### src/rtl/cotm32_pipeline_pkg.sv
// Shared pipeline-control types for the cotm32 core: PC source select and
// the stall/flush controller state.
package cotm32_pipeline_pkg;

    typedef enum logic [1:0] {
        PC_SEL_SEQ    = 2'd0,
        PC_SEL_BRANCH = 2'd1,
        PC_SEL_TRAP   = 2'd2,
        PC_SEL_MRET   = 2'd3
    } pc_sel_t;

    typedef enum logic {
        ST_RUN   = 1'b0,
        ST_DRAIN = 1'b1
    } pipe_ctrl_state_t;

    localparam int unsigned BCNT_W = 3;

endpackage

### src/rtl/pipeline_hazard_detect.sv
// Load-use comparator: flags an ID instruction that reads the destination of
// a load currently in EX. Purely combinational; shared with forwarding.
module pipeline_hazard_detect #(
    parameter int unsigned REG_ADDR_W = 5
) (
    input  logic                  i_valid,
    input  logic                  i_is_load,
    input  logic [REG_ADDR_W-1:0] i_rd,
    input  logic [REG_ADDR_W-1:0] i_rs1,
    input  logic [REG_ADDR_W-1:0] i_rs2,
    input  logic                  i_uses_rs1,
    input  logic                  i_uses_rs2,
    output logic                  o_load_use
);

    logic rs1_hit;
    logic rs2_hit;

    // x0 is hardwired to zero, so a load targeting it never creates a hazard
    assign rs1_hit    = i_uses_rs1 && (i_rs1 == i_rd);
    assign rs2_hit    = i_uses_rs2 && (i_rs2 == i_rd);
    assign o_load_use = i_valid && i_is_load && (i_rd != '0) && (rs1_hit || rs2_hit);

endmodule

### src/rtl/pipeline_ctrl.sv
// Central stall/flush controller for the 5-stage cotm32 pipeline: load-use,
// branch redirect, LSU/fetch waits and trap/mret redirects from MEM.
module pipeline_ctrl
    import cotm32_pipeline_pkg::*;
#(
    parameter int unsigned REDIRECT_BUBBLES = 1,
    parameter int unsigned REG_ADDR_W       = 5
) (
    input  logic                  i_clk,
    input  logic                  i_rst,
    input  logic [REG_ADDR_W-1:0] i_id_rs1,
    input  logic [REG_ADDR_W-1:0] i_id_rs2,
    input  logic                  i_id_uses_rs1,
    input  logic                  i_id_uses_rs2,
    input  logic                  i_ex_valid,
    input  logic [REG_ADDR_W-1:0] i_ex_rd,
    input  logic                  i_ex_is_load,
    input  logic                  i_ex_branch_taken,
    input  logic                  i_mem_valid,
    input  logic                  i_mem_trap,
    input  logic                  i_mem_mret,
    input  logic                  i_lsu_busy,
    input  logic                  i_if_busy,
    output logic                  o_stall_pc,
    output logic                  o_stall_ifid,
    output logic                  o_stall_idex,
    output logic                  o_stall_exmem,
    output logic                  o_stall_memwb,
    output logic                  o_flush_ifid,
    output logic                  o_flush_idex,
    output logic                  o_flush_exmem,
    output logic                  o_flush_memwb,
    output pc_sel_t               o_pc_sel,
    output logic                  o_trap_ack,
    output logic                  o_mret_ack
);

    pipe_ctrl_state_t    st_q, st_d;
    logic [BCNT_W-1:0]   bcnt_q, bcnt_d;

    logic load_use;
    logic redirect_req;
    logic commit;
    logic stall_pc, stall_ifid, stall_idex, stall_exmem, stall_memwb;

    pipeline_hazard_detect #(
        .REG_ADDR_W (REG_ADDR_W)
    ) u_hazard (
        .i_valid    (i_ex_valid),
        .i_is_load  (i_ex_is_load),
        .i_rd       (i_ex_rd),
        .i_rs1      (i_id_rs1),
        .i_rs2      (i_id_rs2),
        .i_uses_rs1 (i_id_uses_rs1),
        .i_uses_rs2 (i_id_uses_rs2),
        .o_load_use (load_use)
    );

    // A redirect commits in either state as soon as the LSU is free
    assign redirect_req = i_mem_valid && (i_mem_trap || i_mem_mret);
    assign commit       = !i_rst && redirect_req && !i_lsu_busy;

    always_ff @(posedge i_clk) begin
        if (i_rst) begin
            st_q   <= ST_RUN;
            bcnt_q <= '0;
        end else begin
            st_q   <= st_d;
            bcnt_q <= bcnt_d;
        end
    end

    always_comb begin
        st_d   = st_q;
        bcnt_d = bcnt_q;
        if (commit) begin
            st_d   = ST_RUN;
            bcnt_d = BCNT_W'(REDIRECT_BUBBLES);
        end else begin
            case (st_q)
                ST_RUN: begin
                    if (redirect_req && i_lsu_busy) st_d = ST_DRAIN;
                    if (bcnt_q != '0) bcnt_d = bcnt_q - 1'b1;
                end
                ST_DRAIN: begin
                    if (!redirect_req) st_d = ST_RUN;
                end
                default: st_d = ST_RUN;
            endcase
        end
    end

    always_comb begin
        stall_pc      = 1'b0;
        stall_ifid    = 1'b0;
        stall_idex    = 1'b0;
        stall_exmem   = 1'b0;
        stall_memwb   = 1'b0;
        o_flush_ifid  = 1'b0;
        o_flush_idex  = 1'b0;
        o_flush_exmem = 1'b0;
        o_flush_memwb = 1'b0;
        o_pc_sel      = PC_SEL_SEQ;
        o_trap_ack    = 1'b0;
        o_mret_ack    = 1'b0;

        if (i_rst) begin
            o_flush_ifid  = 1'b1;
            o_flush_idex  = 1'b1;
            o_flush_exmem = 1'b1;
            o_flush_memwb = 1'b1;
        end else if (redirect_req && (st_q == ST_DRAIN || st_q == ST_RUN)) begin
            if (i_lsu_busy) begin
                {stall_pc, stall_ifid, stall_idex, stall_exmem, stall_memwb} = '1;
            end else begin
                // Trapping instruction does not retire; trap beats mret
                {o_flush_ifid, o_flush_idex, o_flush_exmem, o_flush_memwb} = '1;
                o_pc_sel   = i_mem_trap ? PC_SEL_TRAP : PC_SEL_MRET;
                o_trap_ack = i_mem_trap;
                o_mret_ack = !i_mem_trap;
            end
        end else if (st_q == ST_RUN) begin
            if (i_lsu_busy) begin
                {stall_pc, stall_ifid, stall_idex, stall_exmem} = '1;
                o_flush_memwb = 1'b1;
            end else if (i_ex_branch_taken && i_ex_valid) begin
                o_flush_ifid = 1'b1;
                o_flush_idex = 1'b1;
                o_pc_sel     = PC_SEL_BRANCH;
            end else if (load_use) begin
                stall_pc     = 1'b1;
                stall_ifid   = 1'b1;
                o_flush_idex = 1'b1;
            end else if (i_if_busy) begin
                stall_pc     = 1'b1;
                o_flush_ifid = 1'b1;
            end
        end

        // Post-redirect bubbles cover the synchronous IMEM read latency
        if (!i_rst && st_q == ST_RUN && bcnt_q != '0) o_flush_ifid = 1'b1;
    end

    assign o_stall_pc    = stall_pc;
    assign o_stall_ifid  = stall_ifid  && !o_flush_ifid;
    assign o_stall_idex  = stall_idex  && !o_flush_idex;
    assign o_stall_exmem = stall_exmem && !o_flush_exmem;
    assign o_stall_memwb = stall_memwb && !o_flush_memwb;

endmodule

### config.mk
export PLATFORM = asap7
export DESIGN_NAME = pipeline_ctrl
export DESIGN_NICKNAME = d
export VERILOG_FILES = /design/src/rtl/cotm32_pipeline_pkg.sv /design/src/rtl/pipeline_hazard_detect.sv /design/src/rtl/pipeline_ctrl.sv
export SDC_FILE = /design/constraint.sdc
export NUM_CORES = 1
export LEC_CHECK = 0
export BUFFER_PORTS_ARGS = -buffer_cell BUFx2_ASAP7_75t_R
export CAP_MARGIN = 10
export CORE_UTILIZATION = 30
export CORNER = WC
export CTS_BUF_LIST = BUFx8_ASAP7_75t_R BUFx16f_ASAP7_75t_R
export CTS_CLUSTER_SIZE = 10
export DETAILED_ROUTE_END_ITERATION = 7
export PLACE_DENSITY = 0.6
export SYNTH_ARGS = -nofsm -noshare
export SYNTH_HDL_FRONTEND = slang
export SYNTH_SLANG_ARGS = --single-unit
### constraint.sdc
# times in ps, capacitances in fF
create_clock -name i_clk -period 290 [get_ports i_clk]
set_input_delay 14.5 -clock i_clk [delete_from_list [all_inputs] [get_ports i_clk]]
set_output_delay 14.5 -clock i_clk [all_outputs]
set_load 0.5 [all_outputs]
### asap7_excerpts/config.mk
# Some lines of asap7/config.mk
# The design's config.mk overrides what is set with ?=.
export DONT_USE_CELLS          = *x1p*_ASAP7* *xp*_ASAP7*
export DONT_USE_CELLS          += SDF* ICG*
export IO_PLACER_H             ?= M4
export IO_PLACER_V             ?= M5
export MIN_ROUTING_LAYER       ?= M2
export MIN_CLK_ROUTING_LAYER   ?= M4
export MAX_ROUTING_LAYER       ?= M7
### asap7_excerpts/tech.lef
# Some lines of asap7/lef/asap7_tech_1x_201209.lef
LAYER M1
  TYPE ROUTING ;
  DIRECTION VERTICAL ;
  PITCH 0.036 ;
  WIDTH 0.018 ;
END M1
LAYER M2
  TYPE ROUTING ;
  DIRECTION HORIZONTAL ;
  WIDTH 0.018 ;
  PITCH 0.045 0.036 ;
END M2
LAYER M3
  TYPE ROUTING ;
  DIRECTION VERTICAL ;
  PITCH 0.036 ;
  WIDTH 0.018 ;
END M3
LAYER M4
  TYPE ROUTING ;
  DIRECTION HORIZONTAL ;
  PITCH 0.048 ;
  WIDTH 0.024 ;
END M4
LAYER M5
  TYPE ROUTING ;
  DIRECTION VERTICAL ;
  PITCH 0.048 ;
  WIDTH 0.024 ;
END M5
LAYER M6
  TYPE ROUTING ;
  DIRECTION HORIZONTAL ;
  PITCH 0.064 ;
  WIDTH 0.032 ;
END M6
LAYER M7
  TYPE ROUTING ;
  DIRECTION VERTICAL ;
  PITCH 0.064 ;
  WIDTH 0.032 ;
  TYPE ROUTING ;
  DIRECTION VERTICAL ;
END M7
# Some lines of asap7/lef/asap7sc7p5t_28_R_1x_220121a.lef
SITE asap7sc7p5t
  CLASS CORE ;
  SIZE 0.054 BY 0.270 ;
END asap7sc7p5t
### asap7_excerpts/setRC.tcl
# Some lines of asap7/setRC.tcl
# Resistance in kohm and capacitance in fF, per um of wire. Final timing uses extracted values instead.
set_layer_rc -layer M2 -resistance 4.62311E-02 -capacitance 1.84542E-01
set_layer_rc -layer M3 -resistance 3.63251E-02 -capacitance 1.53955E-01
set_layer_rc -layer M4 -resistance 2.03083E-02 -capacitance 1.89434E-01
set_layer_rc -layer M5 -resistance 1.93005E-02 -capacitance 1.71593E-01
set_layer_rc -layer M6 -resistance 1.18619E-02 -capacitance 1.76146E-01
set_layer_rc -layer M7 -resistance 1.25311E-02 -capacitance 1.47030E-01
set_wire_rc -signal -resistance 3.23151E-02 -capacitance 1.73323E-01
set_wire_rc -clock -resistance 5.13971E-02 -capacitance 1.44549E-01
### asap7_excerpts/cells.lib
/* Parts of the Liberty data used for synthesis and timing (excerpt, values as in the source). It
   holds, for a selection of cell families, the type with the most instances after synthesis of the
   first run. Some cells of the worst setup path after synthesis of the first run are included.
   Delay tables are given for some arcs of that path. Of an arc's conditions, only those that set
   its delay on the path are kept. The other tables are samples, cut to their first index points.
   Units and nominal conditions, the same in each file, are given once. Everything else is left out.
   */
/* asap7/lib/NLDM/asap7sc7p5t_AO_RVT_SS_nldm_211120.lib.gz */
library (asap7sc7p5t_AO_RVT_SS_nldm_211120) {
  delay_model : table_lookup;
  capacitive_load_unit (1,ff);
  leakage_power_unit : "1pW";
  time_unit : "1ps";
  voltage_unit : "1V";
  input_threshold_pct_fall : 50;
  input_threshold_pct_rise : 50;
  nom_temperature : 100;
  nom_voltage : 0.63;
  output_threshold_pct_fall : 50;
  output_threshold_pct_rise : 50;
  slew_lower_threshold_pct_fall : 10;
  slew_lower_threshold_pct_rise : 10;
  slew_upper_threshold_pct_fall : 90;
  slew_upper_threshold_pct_rise : 90;
  operating_conditions (PVT_0P63V_100C) {
    process : 1;
    temperature : 100;
    voltage : 0.63;
  }
  cell (AO21x1_ASAP7_75t_R) {
    area : 0.08748;
    leakage_power () {
      value : 1595.57;
    }
    pin (Y) {
      direction : output;
      function : "(A1 * A2) + (B)";
      max_capacitance : 46.08;
    }
    pin (A1) {
      direction : input;
      capacitance : 0.514506;
    }
    pin (A2) {
      direction : input;
      capacitance : 0.528252;
    }
    pin (B) {
      direction : input;
      capacitance : 0.529141;
    }
  }
}
/* asap7/lib/NLDM/asap7sc7p5t_INVBUF_RVT_SS_nldm_220122.lib.gz */
library (asap7sc7p5t_INVBUF_RVT_SS_nldm_211120) {
  lu_table_template (delay_template_7x7_x1) {
    variable_1 : input_net_transition;
    variable_2 : total_output_net_capacitance;
  }
  cell (BUFx2_ASAP7_75t_R) {
    area : 0.0729;
    pin (Y) {
      direction : output;
      function : "A";
      max_capacitance : 92.16;
      timing () {
        related_pin : "A";
        timing_sense : positive_unate;
        timing_type : combinational;
        cell_fall (delay_template_7x7_x1) {
          index_1 ("5, 10, 20, 40, 80, 160, 320");
          index_2 ("1.44, 2.88, 5.76, 11.52, 23.04, 46.08, 92.16");
          values ( \
            "27.6902, 32.3373, 40.2369, 54.6986, 82.7959, 138.678, 250.223", \
            "29.3422, 33.9744, 41.8852, 56.3616, 84.4575, 140.361, 251.908", \
            "32.9584, 37.607, 45.5072, 60.0092, 88.1342, 144.035, 255.588", \
            "39.9892, 44.6455, 52.5143, 66.8659, 94.9252, 150.788, 262.339", \
            "51.0861, 56.051, 64.2226, 78.8034, 106.827, 162.144, 273.686", \
            "65.5947, 71.0918, 79.6918, 94.6481, 122.853, 178.479, 288.892", \
            "84.2326, 90.3932, 99.7744, 115.247, 143.56, 199.475, 310.949" \
          );
        }
      }
    }
    pin (A) {
      direction : input;
      capacitance : 0.5065;
    }
  }
  cell (INVx1_ASAP7_75t_R) {
    area : 0.04374;
    leakage_power () {
      value : 707.158;
    }
    pin (Y) {
      direction : output;
      function : "!A";
      max_capacitance : 46.08;
    }
    pin (A) {
      direction : input;
      capacitance : 0.578766;
    }
  }
}
/* asap7/lib/NLDM/asap7sc7p5t_OA_RVT_SS_nldm_211120.lib.gz */
library (asap7sc7p5t_OA_RVT_SS_nldm_211120) {
  lu_table_template (delay_template_7x7_x1) {
    variable_1 : input_net_transition;
    variable_2 : total_output_net_capacitance;
  }
  cell (OAI21x1_ASAP7_75t_R) {
    area : 0.11664;
    pin (Y) {
      direction : output;
      function : "(!A1 * !A2) + (!B)";
      max_capacitance : 46.08;
      timing () {
        related_pin : "B";
        timing_sense : negative_unate;
        timing_type : combinational;
        when : "(!A1 * A2)";
        cell_fall (delay_template_7x7_x1) {
          index_1 ("5, 10, 20, 40, 80, 160, 320");
          index_2 ("0.72, 1.44, 2.88, 5.76, 11.52, 23.04, 46.08");
          values ( \
            "11.4153, 14.6976, 21.1678, 33.7366, 58.9104, 109.034, 209.31", \
            "12.956, 16.2643, 22.6897, 35.372, 60.4675, 110.628, 210.918", \
            "16.2831, 19.6217, 26.0018, 38.6751, 63.8983, 114.026, 214.193", \
            "21.2404, 25.5968, 32.918, 45.6785, 70.674, 120.624, 220.797", \
            "27.8851, 33.9448, 43.7124, 59.3138, 84.8061, 134.846, 234.697", \
            "37.1255, 45.199, 58.4517, 79.5789, 112.051, 162.29, 262.003", \
            "50.0386, 60.8046, 78.3693, 106.97, 150.131, 216.462, 319.775" \
          );
        }
      }
    }
    pin (A1) {
      direction : input;
      capacitance : 1.02824;
    }
    pin (A2) {
      direction : input;
      capacitance : 0.874367;
    }
    pin (B) {
      direction : input;
      capacitance : 1.16756;
    }
  }
}
/* asap7/lib/NLDM/asap7sc7p5t_SEQ_RVT_SS_nldm_220123.lib */
library (asap7sc7p5t_SEQ_RVT_SS_nldm_220123) {
  lu_table_template (delay_template_7x7) {
    variable_1 : input_net_transition;
    variable_2 : total_output_net_capacitance;
  }
  power_lut_template (passive_power_template_7x1) {
    variable_1 : input_transition_time;
  }
  cell (DFFHQNx1_ASAP7_75t_R) {
    area : 0.2916;
    leakage_power () {
      value : 3148.24;
    }
    pin (QN) {
      direction : output;
      function : "IQN";
      max_capacitance : 46.08;
      timing () {
        related_pin : "CLK";
        timing_sense : non_unate;
        timing_type : rising_edge;
        cell_fall (delay_template_7x7) {
          index_1 ("5, 10, 20, 40, 80, 160, 320");
          index_2 ("0.72, 1.44, 2.88, 5.76, 11.52, 23.04, 46.08");
          values ( \
            "68.9433, 77.2515, 90.3294, 109.369, 140.568, 197.644, 309.42", \
            "70.7562, 79.0601, 92.1511, 111.196, 142.39, 199.458, 311.233", \
            "74.375, 82.6789, 95.7604, 114.813, 145.952, 203.077, 314.854", \
            "81.2066, 89.5065, 102.591, 121.647, 152.842, 209.916, 321.694", \
            "91.8459, 100.137, 113.216, 132.27, 163.476, 220.554, 332.333", \
            "106.723, 115.02, 128.135, 147.19, 178.431, 235.508, 347.295", \
            "127.73, 135.986, 149.019, 168.13, 199.333, 256.593, 368.331" \
          );
        }
      }
    }
    pin (CLK) {
      direction : input;
      capacitance : 0.446638;
      internal_power () {
        when : "(!D * !QN)";
        fall_power (passive_power_template_7x1) {
          index_1 ("5, 10, 20");
          values ( \
            "0.451302, 0.449199, 0.445102" \
          );
        }
      }
    }
    pin (D) {
      direction : input;
      capacitance : 0.524726;
    }
    ff (IQN,IQNN) {
      clocked_on : "CLK";
      next_state : "!D";
    }
  }
}
/* asap7/lib/NLDM/asap7sc7p5t_SIMPLE_RVT_SS_nldm_211120.lib.gz */
library (asap7sc7p5t_SIMPLE_RVT_SS_nldm_211120) {
  power_lut_template (power_template_7x7_x1) {
    variable_1 : input_transition_time;
    variable_2 : total_output_net_capacitance;
  }
  cell (AND3x1_ASAP7_75t_R) {
    area : 0.08748;
    leakage_power () {
      value : 1507.8;
    }
    pin (Y) {
      direction : output;
      function : "(A * B * C)";
      max_capacitance : 46.08;
    }
    pin (A) {
      direction : input;
      capacitance : 0.548668;
    }
    pin (B) {
      direction : input;
      capacitance : 0.511133;
    }
    pin (C) {
      direction : input;
      capacitance : 0.510343;
    }
  }
  cell (XNOR2x2_ASAP7_75t_R) {
    area : 0.16038;
    leakage_power () {
      value : 3279.96;
    }
    pin (Y) {
      direction : output;
      function : "(A * B) + (!A * !B)";
      max_capacitance : 92.16;
      internal_power () {
        related_pin : "B";
        when : "!A";
        rise_power (power_template_7x7_x1) {
          index_1 ("5, 10, 20");
          index_2 ("1.44, 2.88");
          values ( \
            "0.379542, 0.384957", \
            "0.376069, 0.38137", \
            "0.372643, 0.377975" \
          );
        }
      }
    }
    pin (A) {
      direction : input;
      capacitance : 0.902191;
    }
    pin (B) {
      direction : input;
      capacitance : 0.858791;
    }
  }
}
[Word level (Yosys, flattened, before mapping)]
Index checks and enable logic that the tools add are counted.
Word-level totals
  register bits: 4
  input bits: 27
  output and inout bits: 13
  word-level logic and storage cells: 94
Cells by class
  $add $sub $neg: 1
  equal/unequal tests: 3
  multiplexer cells: 55
  bitwise gates (word level): 1
  reduce and logical (&&, ||, !) cells: 31
Operators with widths (count)
  $mux 1: 51
  $logic_and 1x1->1: 16
  $eq 5x5->1: 2
  $logic_not 1->1: 7
  $mux 2: 3
  $reduce_bool 5->1: 1
  $reduce_and 2->1: 2
  $reduce_bool 3->1: 1
  $sub 3x1->3 const B: 1
  $logic_or 1x1->1: 2
  $ne 2x1->1 const B: 1
  $pmux 1 s2: 1
  $reduce_bool 2->1: 1
  $reduce_or 2->1: 1
  $not 1->1: 1

[Logic depth before layout (Yosys ltp)]
Gate-level depths: netlist of the first run.
  depth in word-level cells: 13
  depth in mapped cells: 6
  gate-level depth less buffers: 5

[Modules after synthesis]
From an unflattened synthesis of the first run, not the netlist that was laid out.
Unflattened totals
  cells, all modules: 69
  area, all modules: 7.829 µm²
Modules (own cells, without submodules)
  pipeline_ctrl: times used 1, cells an instance 52, area an instance 5.511 µm², seq. area each 1.166 µm²
  pipeline_hazard_detect: times used 1, cells an instance 17, area an instance 2.318 µm², seq. area each 0.000 µm²

[Worst setup path before layout of the first run]
Ideal clock, no wire load.
  path type: register to output
  start point: reg st_q
  end point: out o_stall_pc
  data arrival time: 293.6 ps
  required time: 275.5 ps
  setup slack: -18.1 ps
  cell stages (with the launch flop): 7
  path buffers: 2
  cell sequence: DFFHQNx1 BUFx2 AO21x1 INVx1 OAI21x1 OA211x2 BUFx2
On the way
  word-level cells in the longest chain between the ends: 3
Ends and longest elaborated chain
  start: declaration: RTL line pipeline_ctrl.sv:38  | pipe_ctrl_state_t st_q, st_d;
  start signal: assignment: RTL line pipeline_ctrl.sv:68  | st_q <= st_d;
  $mux 1: RTL line pipeline_ctrl.sv:122  | end else if (st_q == ST_RUN) begin
  $mux 1: RTL line pipeline_ctrl.sv:112  | end else if (redirect_req && (st_q == ST_DRAIN || st_q == ST_RUN)) begin
  $mux 1: RTL line pipeline_ctrl.sv:107  | if (i_rst) begin
  end: declaration: RTL line pipeline_ctrl.sv:24  | output logic o_stall_pc,
Every way passes these cells.

[Worst setup path after layout of the first run]
Ends and elaborated chain as after synthesis.

[Cells and area after synthesis of the first run, for the excerpt's cell types]
Cells by type
  XNOR2x2: count 10, total area 1.604 µm²
  INVx1: count 8, total area 0.350 µm²
  AND3x1: count 6, total area 0.525 µm²
  AO21x1: count 6, total area 0.525 µm²
  DFFHQNx1: count 4, total area 1.166 µm²
  BUFx2: count 4, total area 0.292 µm²
  OAI21x1: count 3, total area 0.350 µm²
  other types (17): count 35, total area 3.689 µm²
  total: count 76, total area 8.500 µm²

[Cell delays on the worst setup path before layout of the first run]
Ideal clock, no wire load.
Start of the path
  path type: register to output
  clock arrival at the launching flip-flop: 0.0 ps
Arc by arc
  DFFHQNx1: pins CLK -> QN, edge in and out rise -> fall, slew at the input 0.0 ps, output load 1.31 fF, arc delay 74.0 ps
  BUFx2: pins A -> Y, edge in and out fall -> fall, slew at the input 38.4 ps, output load 6.11 fF, arc delay 52.8 ps
  AO21x1: pins A1 -> Y, edge in and out fall -> fall, slew at the input 37.4 ps, output load 1.06 fF, arc delay 41.4 ps
  INVx1: pins A -> Y, edge in and out fall -> rise, slew at the input 18.9 ps, output load 2.19 fF, arc delay 24.4 ps
  OAI21x1: pins B -> Y, edge in and out rise -> fall, slew at the input 35.8 ps, output load 0.36 fF, arc delay 18.1 ps
  OA211x2: pins B -> Y, edge in and out fall -> fall, slew at the input 18.2 ps, output load 0.51 fF, arc delay 53.0 ps
  BUFx2: pins A -> Y, edge in and out fall -> fall, slew at the input 19.7 ps, output load 0.50 fF, arc delay 29.8 ps
At the end point
  data arrival time: 293.6 ps
  required time: 275.5 ps
  setup slack: -18.1 ps

==> run metrics, run 1 <==
DRC viols 0; cell taking the most area after synthesis XNOR2x2; dpl cells ~160; CTS tree done; cell mode on critical path BUFx3; Rows 19; synth warn 1; vias in the first global route 918; ratio of cells with drive above 1 in the final layout 0.6400; Port Buffers 39; first-pass GRT wire length roughly 330 um; largest cells by area after synthesis XNOR2x2, DFFHQNx1, AND3x1, AO21x1, OA21x2; pin count of the biggest net entering global routing 8; Root Buffer BUFx8; hold violation total from the final report 0; Max VDD drop approximately 1.8 mV; clock buffer count from CTS 3; die footprint approximately 54 um2; GRT Overall Usage 0.04749; clk sinks 4; maxcap violations 0; area delta synth->final 60.89%; Initial Util 0.3131; period utilization 1.215; I/O pins 40; maximum clock insertion buffer count 2; slowest cell delay on critical path around 88 ps; Syn Area/Cell approximately 0.11 um2; Arr. time, crit path ~340 ps; Worst Setup Start Kind flip-flop; total power between 0.07 and 0.08 mW; post-synth top area share 0.1887; most common cell after layout, fill and taps aside BUFx2; Setup crit end kind primary output; failing checks setup timing; remaining antenna violation count 0; Die Wd around 7.3 um; final std cells w/o fill 163; pwr dens about 5400 nW/um2; DP HPWL around 180 um; CP cell instances BUFx3 -> AO21x1 -> INVx2 -> OAI21x1 -> OA211x2 -> BUFx3; Wirelength per Cell roughly 1.3 um; RD Place Congestion 0.4839; hold slack between 10 and 15 ps; relative slew slack 0.7530; first drt pass iteration count 2; WS Path Type reg -> out; Syn Nets a little over 100; via count between 800 and 900; crit path max fanout 4; register area share after synthesis 0.1372; Max Clk Rate approximately 2800 MHz; clk_skew ~0.58 ps; endpoints failing setup 8; Comb pwr share 0.375; fin crit period roughly 350 ps; final slew viol count 0; worst min-delay path category in -> reg; Via density between 5 and 6; nets@finish 154; Syn Std Cell Area between 8 and 9 um2; H-tree Lvls 1; cts-stage hold buffer count 0; clock power share 0.443; outcome complete, but fails checks; Net Sw Frac 0.2149; CP required 276 ps; Cells after Synth 76; commonest non-fill, non-tap cells in the layout BUFx2, XNOR2x2, BUFx3; Vert. Die Dim 7.322 um; Flop pwr share 0.183; worst setup margin -62.48 ps; Starting DRT DRC Count 13; Worst Max-Slew Pin Slew around 79 ps; antenna diode count 0; WL final 205 um; Reg clk slew, reported paths ~13 ps; register bit total from synthesis 4; RSZ-0062 raised after global routing yes; global route total overflow 0; CP Buf/Inv Count 3; Int Pwr ~0.058 mW; Lkg Pwr 171.9 nW; Synth cell types 24; post-place setup slack -7.271 ps; core area between 20 and 30 um2; Crit-path slowest cell DFFHQNx1; P_sw ~0.016 mW; Top delay family on crit path compound AO/OA/AOI/OAI gates; Clock Latency Late Sink 57 ps
==> final timing paths <==
check	start	endpoint	slack, ps	cells past startpoint
worst max-delay path	st_q	o_stall_pc	-62	6
worst min-delay path	i_rst	st_q	13	3
worst max register to register	st_q	bcnt_q[0]	9	6
worst min register to register	bcnt_q[2]	bcnt_q[2]	130	3
==> metrics by stage <==
stage | util | instance area, um2 | TNS, ps
after floorplan | - | 8.529 | -13.29
after global placement | 0.4672 | 12.68 | -3.790
after detailed placement | 0.4672 | 12.68 | -9.532
after CTS | 0.4946 | 13.43 | -246.6
after global routing | 0.5038 | 13.68 | -393.2
final | 0.5038 | 13.68 | -329.7
==> layout make-up <==
cell class,instances,area (um2)
clock buffer,3,0.5249
timing repair buffer,52,4.053
multi-input combinational,58,6.459
fill,149,13.47
inverter,8,0.3645
sequential,4,1.166
tap,38,1.108
==> Yosys cell counts <==
| master | number |
|---|---|
| OA21x2 | 4 |
| NOR2x1 | 4 |
| BUFx6f | 1 |
| AND4x1 | 2 |
| OR5x1 | 1 |
| AND2x2 | 3 |
| OAI21x1 | 3 |
| INVx1 | 8 |
| AOI22x1 | 1 |
| BUFx2 | 4 |
| DFFHQNx1 | 4 |
| BUFx3 | 1 |
| NAND3x1 | 2 |
| AO221x1 | 1 |
| AND3x1 | 6 |
| OR4x1 | 1 |
| AO21x1 | 6 |
| OR3x1 | 3 |
| AOI21x1 | 2 |
| OR2x4 | 1 |
| NAND2x1 | 2 |
| OR2x2 | 3 |
| OA211x2 | 3 |
| XNOR2x2 | 10 |
==> cells by family after synthesis <==
logic type                count (synthesis)  share of synthesized area
and+or+nand+nor                          28                     0.3173
DFF                                       4                     0.1372
AOI/OAI and AO/OA                        20                     0.2539
buffers and inverters                    14                     0.1029
xor gates and xnor gates                 10                     0.1887
==> state kept, by name, indices dropped and copies added, names as in the netlist <==
signal  cells
bcnt_q      3
st_q        1
==> power groups by stage <==
stage | Clock, mW | Combinational, mW | Sequential (mW)
after global placement | 0 | 0.0264 | 0.0138
after detailed placement | 0 | 0.0265 | 0.0138
after global routing | 0.0337 | 0.0290 | 0.0135
after floorplan | 0 | 0.0166 | 0.0139
final | 0.0327 | 0.0277 | 0.0135
after CTS | 0.0329 | 0.0274 | 0.0135
==> routing by layer <==
metal  wire length (um)  vias to the layer above  share of wire  GRT usage
M7                    0                        -              0          0
M6                    0                        0              0          0
M5                   21                        0           0.10    0.02716
M4                   26                       26           0.13    0.02415
M3                   89                       68           0.43    0.09063
M2                   68                      441           0.33    0.09262
M1                    -                      358              -          -
==> worst register-to-register path: cells and delay by family (launching register included) <==
kind / cells / stage delay [ps]
compound gates: 3 / 89
buf+inv: 2 / 68
flops: 1 / 87
simple gates: 1 / 19
==> repair_timing <==
action / CTS / global route
setup buffers: 1 / 2
setup endpoints to repair: 7 / 8
endpoints found under the hold margin: 0 / 0
cloned: 0 / 0
pin swaps: 1 / 1
resized for setup: 6 / 4
No activity file was read; power rests on OpenSTA's default activity.
==> inputs of run 2 (changes only) <==
- TNS_END_PERCENT: default -> 10
==> run metrics, run 2 (synthesized netlist as in run 1, its figures left out) <==
Die Wd 7.322 um (unchanged); final slew viol count 0 (unchanged); clk_skew 0.5818 ps (was 0.5789 ps); endpoints failing setup 8 (unchanged); WS Path Type reg -> out (unchanged); hold-critical path depth 3 (unchanged); relative slew slack 0.7496 (was 0.7530); pwr dens 5467 nW/um2 (was 5408 nW/um2); outcome complete, but fails checks (unchanged); worst setup margin -61.61 ps (was -62.48 ps); largest register by flop count bcnt_q (unchanged); RD Place Congestion 0.4839 (unchanged); Arr. time, crit path 337 ps (was 338 ps); CTS tree done (unchanged); Min-Delay Startpoint i_rst (unchanged); Lkg Pwr 166.1 nW (was 171.9 nW); via count 884 (was 893); Crit-path slowest cell DFFHQNx1 (unchanged); maximum clock insertion buffer count 2 (unchanged); vias in the first global route 918 (unchanged); routed wl M4 25 um (was 26 um); CP cell instances BUFx3 -> AO21x1 -> INVx2 -> OAI21x1 -> OA211x2 -> BUFx3 (unchanged); antenna diode count 0 (unchanged); fillcell total 149 (unchanged); clk sinks 4 (unchanged); Largest register FFs 3 (unchanged); remaining antenna violation count 0 (unchanged); Rows 19 (unchanged); hold endpoint st_q (unchanged); cts-stage hold buffer count 0 (unchanged); I/O pins 40 (unchanged); Max Clk Rate 2844 MHz (was 2837 MHz); slowest cell delay on critical path 88 ps (about the same); Reg area 1.166 um2 (unchanged); reg-to-reg slack, setup 25 ps (was 9 ps); Top delay family on crit path compound AO/OA/AOI/OAI gates (unchanged); cell mode on critical path BUFx3 (unchanged); maxcap violations 0 (unchanged); Setup crit end kind primary output (unchanged); area of the multi-input gates 6.459 um2 (unchanged); most common cell after layout, fill and taps aside BUFx2 (unchanged); clock buffer count from CTS 3 (unchanged); wl on M2 69 um (was 68 um); RSZ-0062 raised after global routing yes (unchanged); H-tree Lvls 1 (unchanged); dpl cells 157 (unchanged); global route total overflow 0 (unchanged); crit path max fanout 4 (unchanged); Starting DRT DRC Count 5 (was 13); DRC viols 0 (unchanged); Reg2Reg Capture Point bcnt_q[0] (unchanged); area delta synth->final 58.15% (was 60.89%); first-pass GRT wire length 326 um (unchanged); Wirelength per Cell 1.267 um (was 1.258 um); period utilization 1.212 (was 1.215); nets@finish 152 (was 154); Max VDD drop 1.745 mV (was 1.760 mV); hold violation total from the final report 0 (unchanged); first drt pass iteration count 2 (unchanged); Root Buffer BUFx8 (unchanged); DP HPWL 183.6 um (unchanged); ratio of cells with drive above 1 in the final layout 0.6341 (was 0.6400); Vert. Die Dim 7.322 um (unchanged); CP Buf/Inv Count 3 (unchanged); pin count of the biggest net entering global routing 8 (unchanged); worst min-delay path category in -> reg (unchanged); final std cells w/o fill 161 (was 163); CP required 276 ps (about the same); Clock Latency Late Sink 57 ps (about the same); post-place setup slack -7.271 ps (unchanged); Initial Util 0.3131 (unchanged); GRT Overall Usage 0.04749 (unchanged); fin crit period 351.6 ps (was 352.5 ps); M3 Wirelength 89 um (unchanged); WL final 204 um (was 205 um); core area 27.15 um2 (unchanged); die footprint 53.61 um2 (unchanged); total power 0.07349 mW (was 0.07396 mW); Worst Setup Start Kind flip-flop (unchanged); Via density 5.491 (was 5.479); Reg clk slew, reported paths 13 ps (about the same); failing checks setup timing (unchanged); Port Buffers 39 (unchanged); commonest non-fill, non-tap cells in the layout BUFx2, XNOR2x2, INVx1, BUFx3 (was BUFx2, XNOR2x2, BUFx3); biggest regs bcnt_q (3), st_q (1) (unchanged); Worst Max-Slew Pin Slew 80.14 ps (was 79.03 ps); R2R cell count 5 (was 6); RR Startpoint st_q (unchanged); DR top layer M5 (unchanged)
run 2: cell types whose count changed in the layout (fill, tap and decap cells not counted), sizes merged:
cell,previous run,this run
BUF,55,53
run 2: through the flow:
step                      hold slack [ps]  utilization  setup TNS, ps  cell area (um2)
after floorplan                     17.36            -         -13.29            8.529
after global placement              73.09       0.4672         -3.790            12.68
after detailed placement            72.16       0.4672         -9.532            12.68
after CTS                           13.19       0.4946         -246.4            13.43
after global routing                18.08       0.4952         -305.2            13.44
final                               13.53       0.4952         -235.8            13.44
run 2: worst max-delay path by stage:
stage | from | endpoint | cells after the start
3_5_place_dp | st_q | o_stall_pc | 6
3_3_place_gp | st_q | o_stall_pc | 6
2_1_floorplan | bcnt_q[0] | o_stall_ifid | 6
4_1_cts | bcnt_q[0] | o_stall_ifid | 6
6_report | st_q | o_stall_pc | 6
5_1_grt | st_q | o_stall_pc | 6
run 2: layout make-up:
| class | count | share of cell area |
|---|---|---|
| multi-input combinational | 58 | 0.4805 |
| sequential | 4 | 0.08677 |
| clock buffer | 3 | 0.03905 |
| inverter | 8 | 0.02711 |
| tap | 38 | 0.08243 |
| timing repair buffer | 50 | 0.2842 |
run 2: per-layer routing:
layer | global-route usage | vias to the layer above
M1 | - | 354
M2 | 0.09262 | 439
M3 | 0.09063 | 65
M4 | 0.02415 | 26
M5 | 0.02716 | 0
M6 | 0 | 0
M7 | 0 | -
run 2: power by group:
part	leakage [nW]	total, mW	internal, mW	switching, mW
Combinational	146	0.0273	0.0170	0.0101
Clock	9.90	0.0327	0.0272	0.00547
Sequential	10.3	0.0135	0.0133	0.000209
Total	166	0.0735	0.0575	0.0158
run 2: worst register-to-register path: stages, from the launching register on:
cell and delay [ps]:
DFFHQNx1 87, BUFx2 49, NAND2x1 21, AO21x1 39, OAI21x1 16, AO21x1 34
run 2: what timing repair did:
item / 4_1_cts / 5_1_grt
endpoints found under the setup margin: 7 / 8
setup buffers: 1 / 0
pin swaps: 2 / 1
gates resized for setup: 6 / 1
endpoints found under the hold margin: 0 / 0
==> inputs of run 3 (changes only) <==
- PLACE_DENSITY: 0.6 -> default
- PLACE_DENSITY_LB_ADDON: default -> 0.3
==> run metrics, run 3 (synthesized netlist as in run 1, its figures left out) <==
worst min-delay path category in -> reg (unchanged); global route total overflow 0 (unchanged); placed cell areas 12.74 um2 (was 12.68 um2); M4 Use GR 0.01852 (was 0.02415); Setup crit end kind primary output (unchanged); clock buffer count from CTS 3 (unchanged); endpoints failing setup 7 (was 8); nets@finish 152 (unchanged); DRC viols 0 (unchanged); Setup TNS -219.9 ps (was -235.8 ps); most common cell after layout, fill and taps aside BUFx2 (unchanged); CP Buf/Inv Count 1 (was 3); area delta synth->final 56.78% (was 58.15%); hold slack 12.05 ps (was 13.53 ps); Max VDD drop 2.073 mV (was 1.745 mV); Via density 5.342 (was 5.491); clk_skew 0.6419 ps (was 0.5818 ps); Lkg Pwr 161.2 nW (was 166.1 nW); # Post-CTS Setup Buffers 0 (was 1); core area 27.15 um2 (unchanged); remaining antenna violation count 0 (unchanged); pwr dens 5503 nW/um2 (was 5467 nW/um2); grt M2 use 0.08979 (was 0.09262); CP required 276 ps (about the same); CP cell instances NAND3x1 -> AO221x1 -> OR3x1 -> OA21x2 -> AOI21x1 -> BUFx3 (was BUFx3 -> AO21x1 -> INVx2 -> OAI21x1 -> OA211x2 -> BUFx3); Arr. time, crit path 337 ps (about the same); Crit-path slowest cell DFFHQNx1 (unchanged); die footprint 53.61 um2 (unchanged); WL final 197 um (was 204 um); Clock Latency Late Sink 57 ps (about the same); period utilization 1.213 (was 1.212); antenna diode count 0 (unchanged); pin count of the biggest net entering global routing 8 (unchanged); M3 Use GR 0.08570 (was 0.09063); Top Usage Layer GRT M2 (unchanged); Wirelength per Cell 1.224 um (was 1.267 um); CTS tree done (unchanged); largest register by flop count bcnt_q (unchanged); ratio of cells with drive above 1 in the final layout 0.6341 (unchanged); Top delay family on crit path compound AO/OA/AOI/OAI gates (unchanged); H-tree Lvls 1 (unchanged); Port Buffers 39 (unchanged); worst setup margin -61.81 ps (was -61.61 ps); Initial Util 0.3131 (unchanged); outcome complete, but fails checks (unchanged); GRT Overall Usage 0.04750 (was 0.04749); first-pass GRT wire length 321 um (was 326 um); RD Place Congestion 0.4861 (was 0.4839); final slew viol count 0 (unchanged); first drt pass iteration count 1 (was 2); biggest regs bcnt_q (3), st_q (1) (unchanged); fin area 13.33 um2 (was 13.44 um2); Largest register FFs 3 (unchanged); reg-to-reg slack, setup 26 ps (was 25 ps); maximum clock insertion buffer count 2 (unchanged); Reg clk slew, reported paths 13 ps (about the same); commonest non-fill, non-tap cells in the layout BUFx2, XNOR2x2, INVx1 (was BUFx2, XNOR2x2, INVx1, BUFx3); hold violation total from the final report 0 (unchanged); I/O pins 40 (unchanged); Vert. Die Dim 7.322 um (unchanged); Starting DRT DRC Count 0 (was 5); crit path max fanout 2 (was 4); Root Buffer BUFx8 (unchanged); RSZ-0062 raised after global routing yes (unchanged); DP HPWL 185.1 um (was 183.6 um); Rows 19 (unchanged); Worst Max-Slew Pin Slew 50.77 ps (was 80.14 ps); slowest cell delay on critical path 83 ps (was 88 ps); Max Clk Rate 2842 MHz (was 2844 MHz); failing checks setup timing (unchanged); clk sinks 4 (unchanged); vias in the first global route 896 (was 918); cts-stage hold buffer count 0 (unchanged); Worst Setup Start Kind flip-flop (unchanged); maxcap violations 0 (unchanged); WS Path Type reg -> out (unchanged); fin crit period 351.8 ps (was 351.6 ps); Die Wd 7.322 um (unchanged); via count 860 (was 884); relative slew slack 0.8413 (was 0.7496); total power 0.07334 mW (was 0.07349 mW)
[run 3: timing repair]
item | CTS | global route
resized for setup | 3 | 1
endpoints found under the setup margin | 7 | 8
gates cloned | 0 | 0
pin swaps | 1 | 0
[run 3: final timing paths]
check,startpoint,endpoint,cells past startpoint
hold reg to reg,bcnt_q[2],bcnt_q[2],3
setup reg to reg,st_q,bcnt_q[0],5
setup / recovery,bcnt_q[0],o_stall_ifid,6
hold / removal,i_rst,st_q,3
[run 3: through the flow]
stage               utilization  setup slack, ps  instances
global placement         0.4694           -2.344        158
floorplan                     -           -10.23         76
CTS                      0.4903           -62.81        161
global route             0.4909           -73.65        161
detailed placement       0.4694           -3.196        158
finish                   0.4909           -61.81        161
[run 3: layer usage]
metal | routed length (um) | share of wire | vias up
M7 | 0 | 0 | -
M5 | 29 | 0.15 | 0
M4 | 17 | 0.086 | 34
M3 | 86 | 0.44 | 45
M1 | - | - | 355
M2 | 63 | 0.32 | 426
M6 | 0 | 0 | 0
[run 3: area by class of cell]
type / count / area [um2]
well taps: 38 / 1.108
clock buffers: 3 / 0.5249
fillers: 170 / 13.82
repair buffers: 50 / 3.703
multi-input cells: 58 / 6.459
flip-flops and latches: 4 / 1.166
inverters: 8 / 0.3645
[run 3: power breakdown]
part | internal [mW] | switching [mW]
clock network | 0.0272 | 0.00577
logic | 0.0167 | 0.00997
registers | 0.0133 | 0.000195
total | 0.0572 | 0.0159
[run 3: worst reg2reg max path: cells and delay by family (launching register included)]
kind	cells	stage delay [ps]
DFF	1	85
AOI/OAI and AO/OA	3	85
buffers and inverters	1	53
and+or+nand+nor	1	22
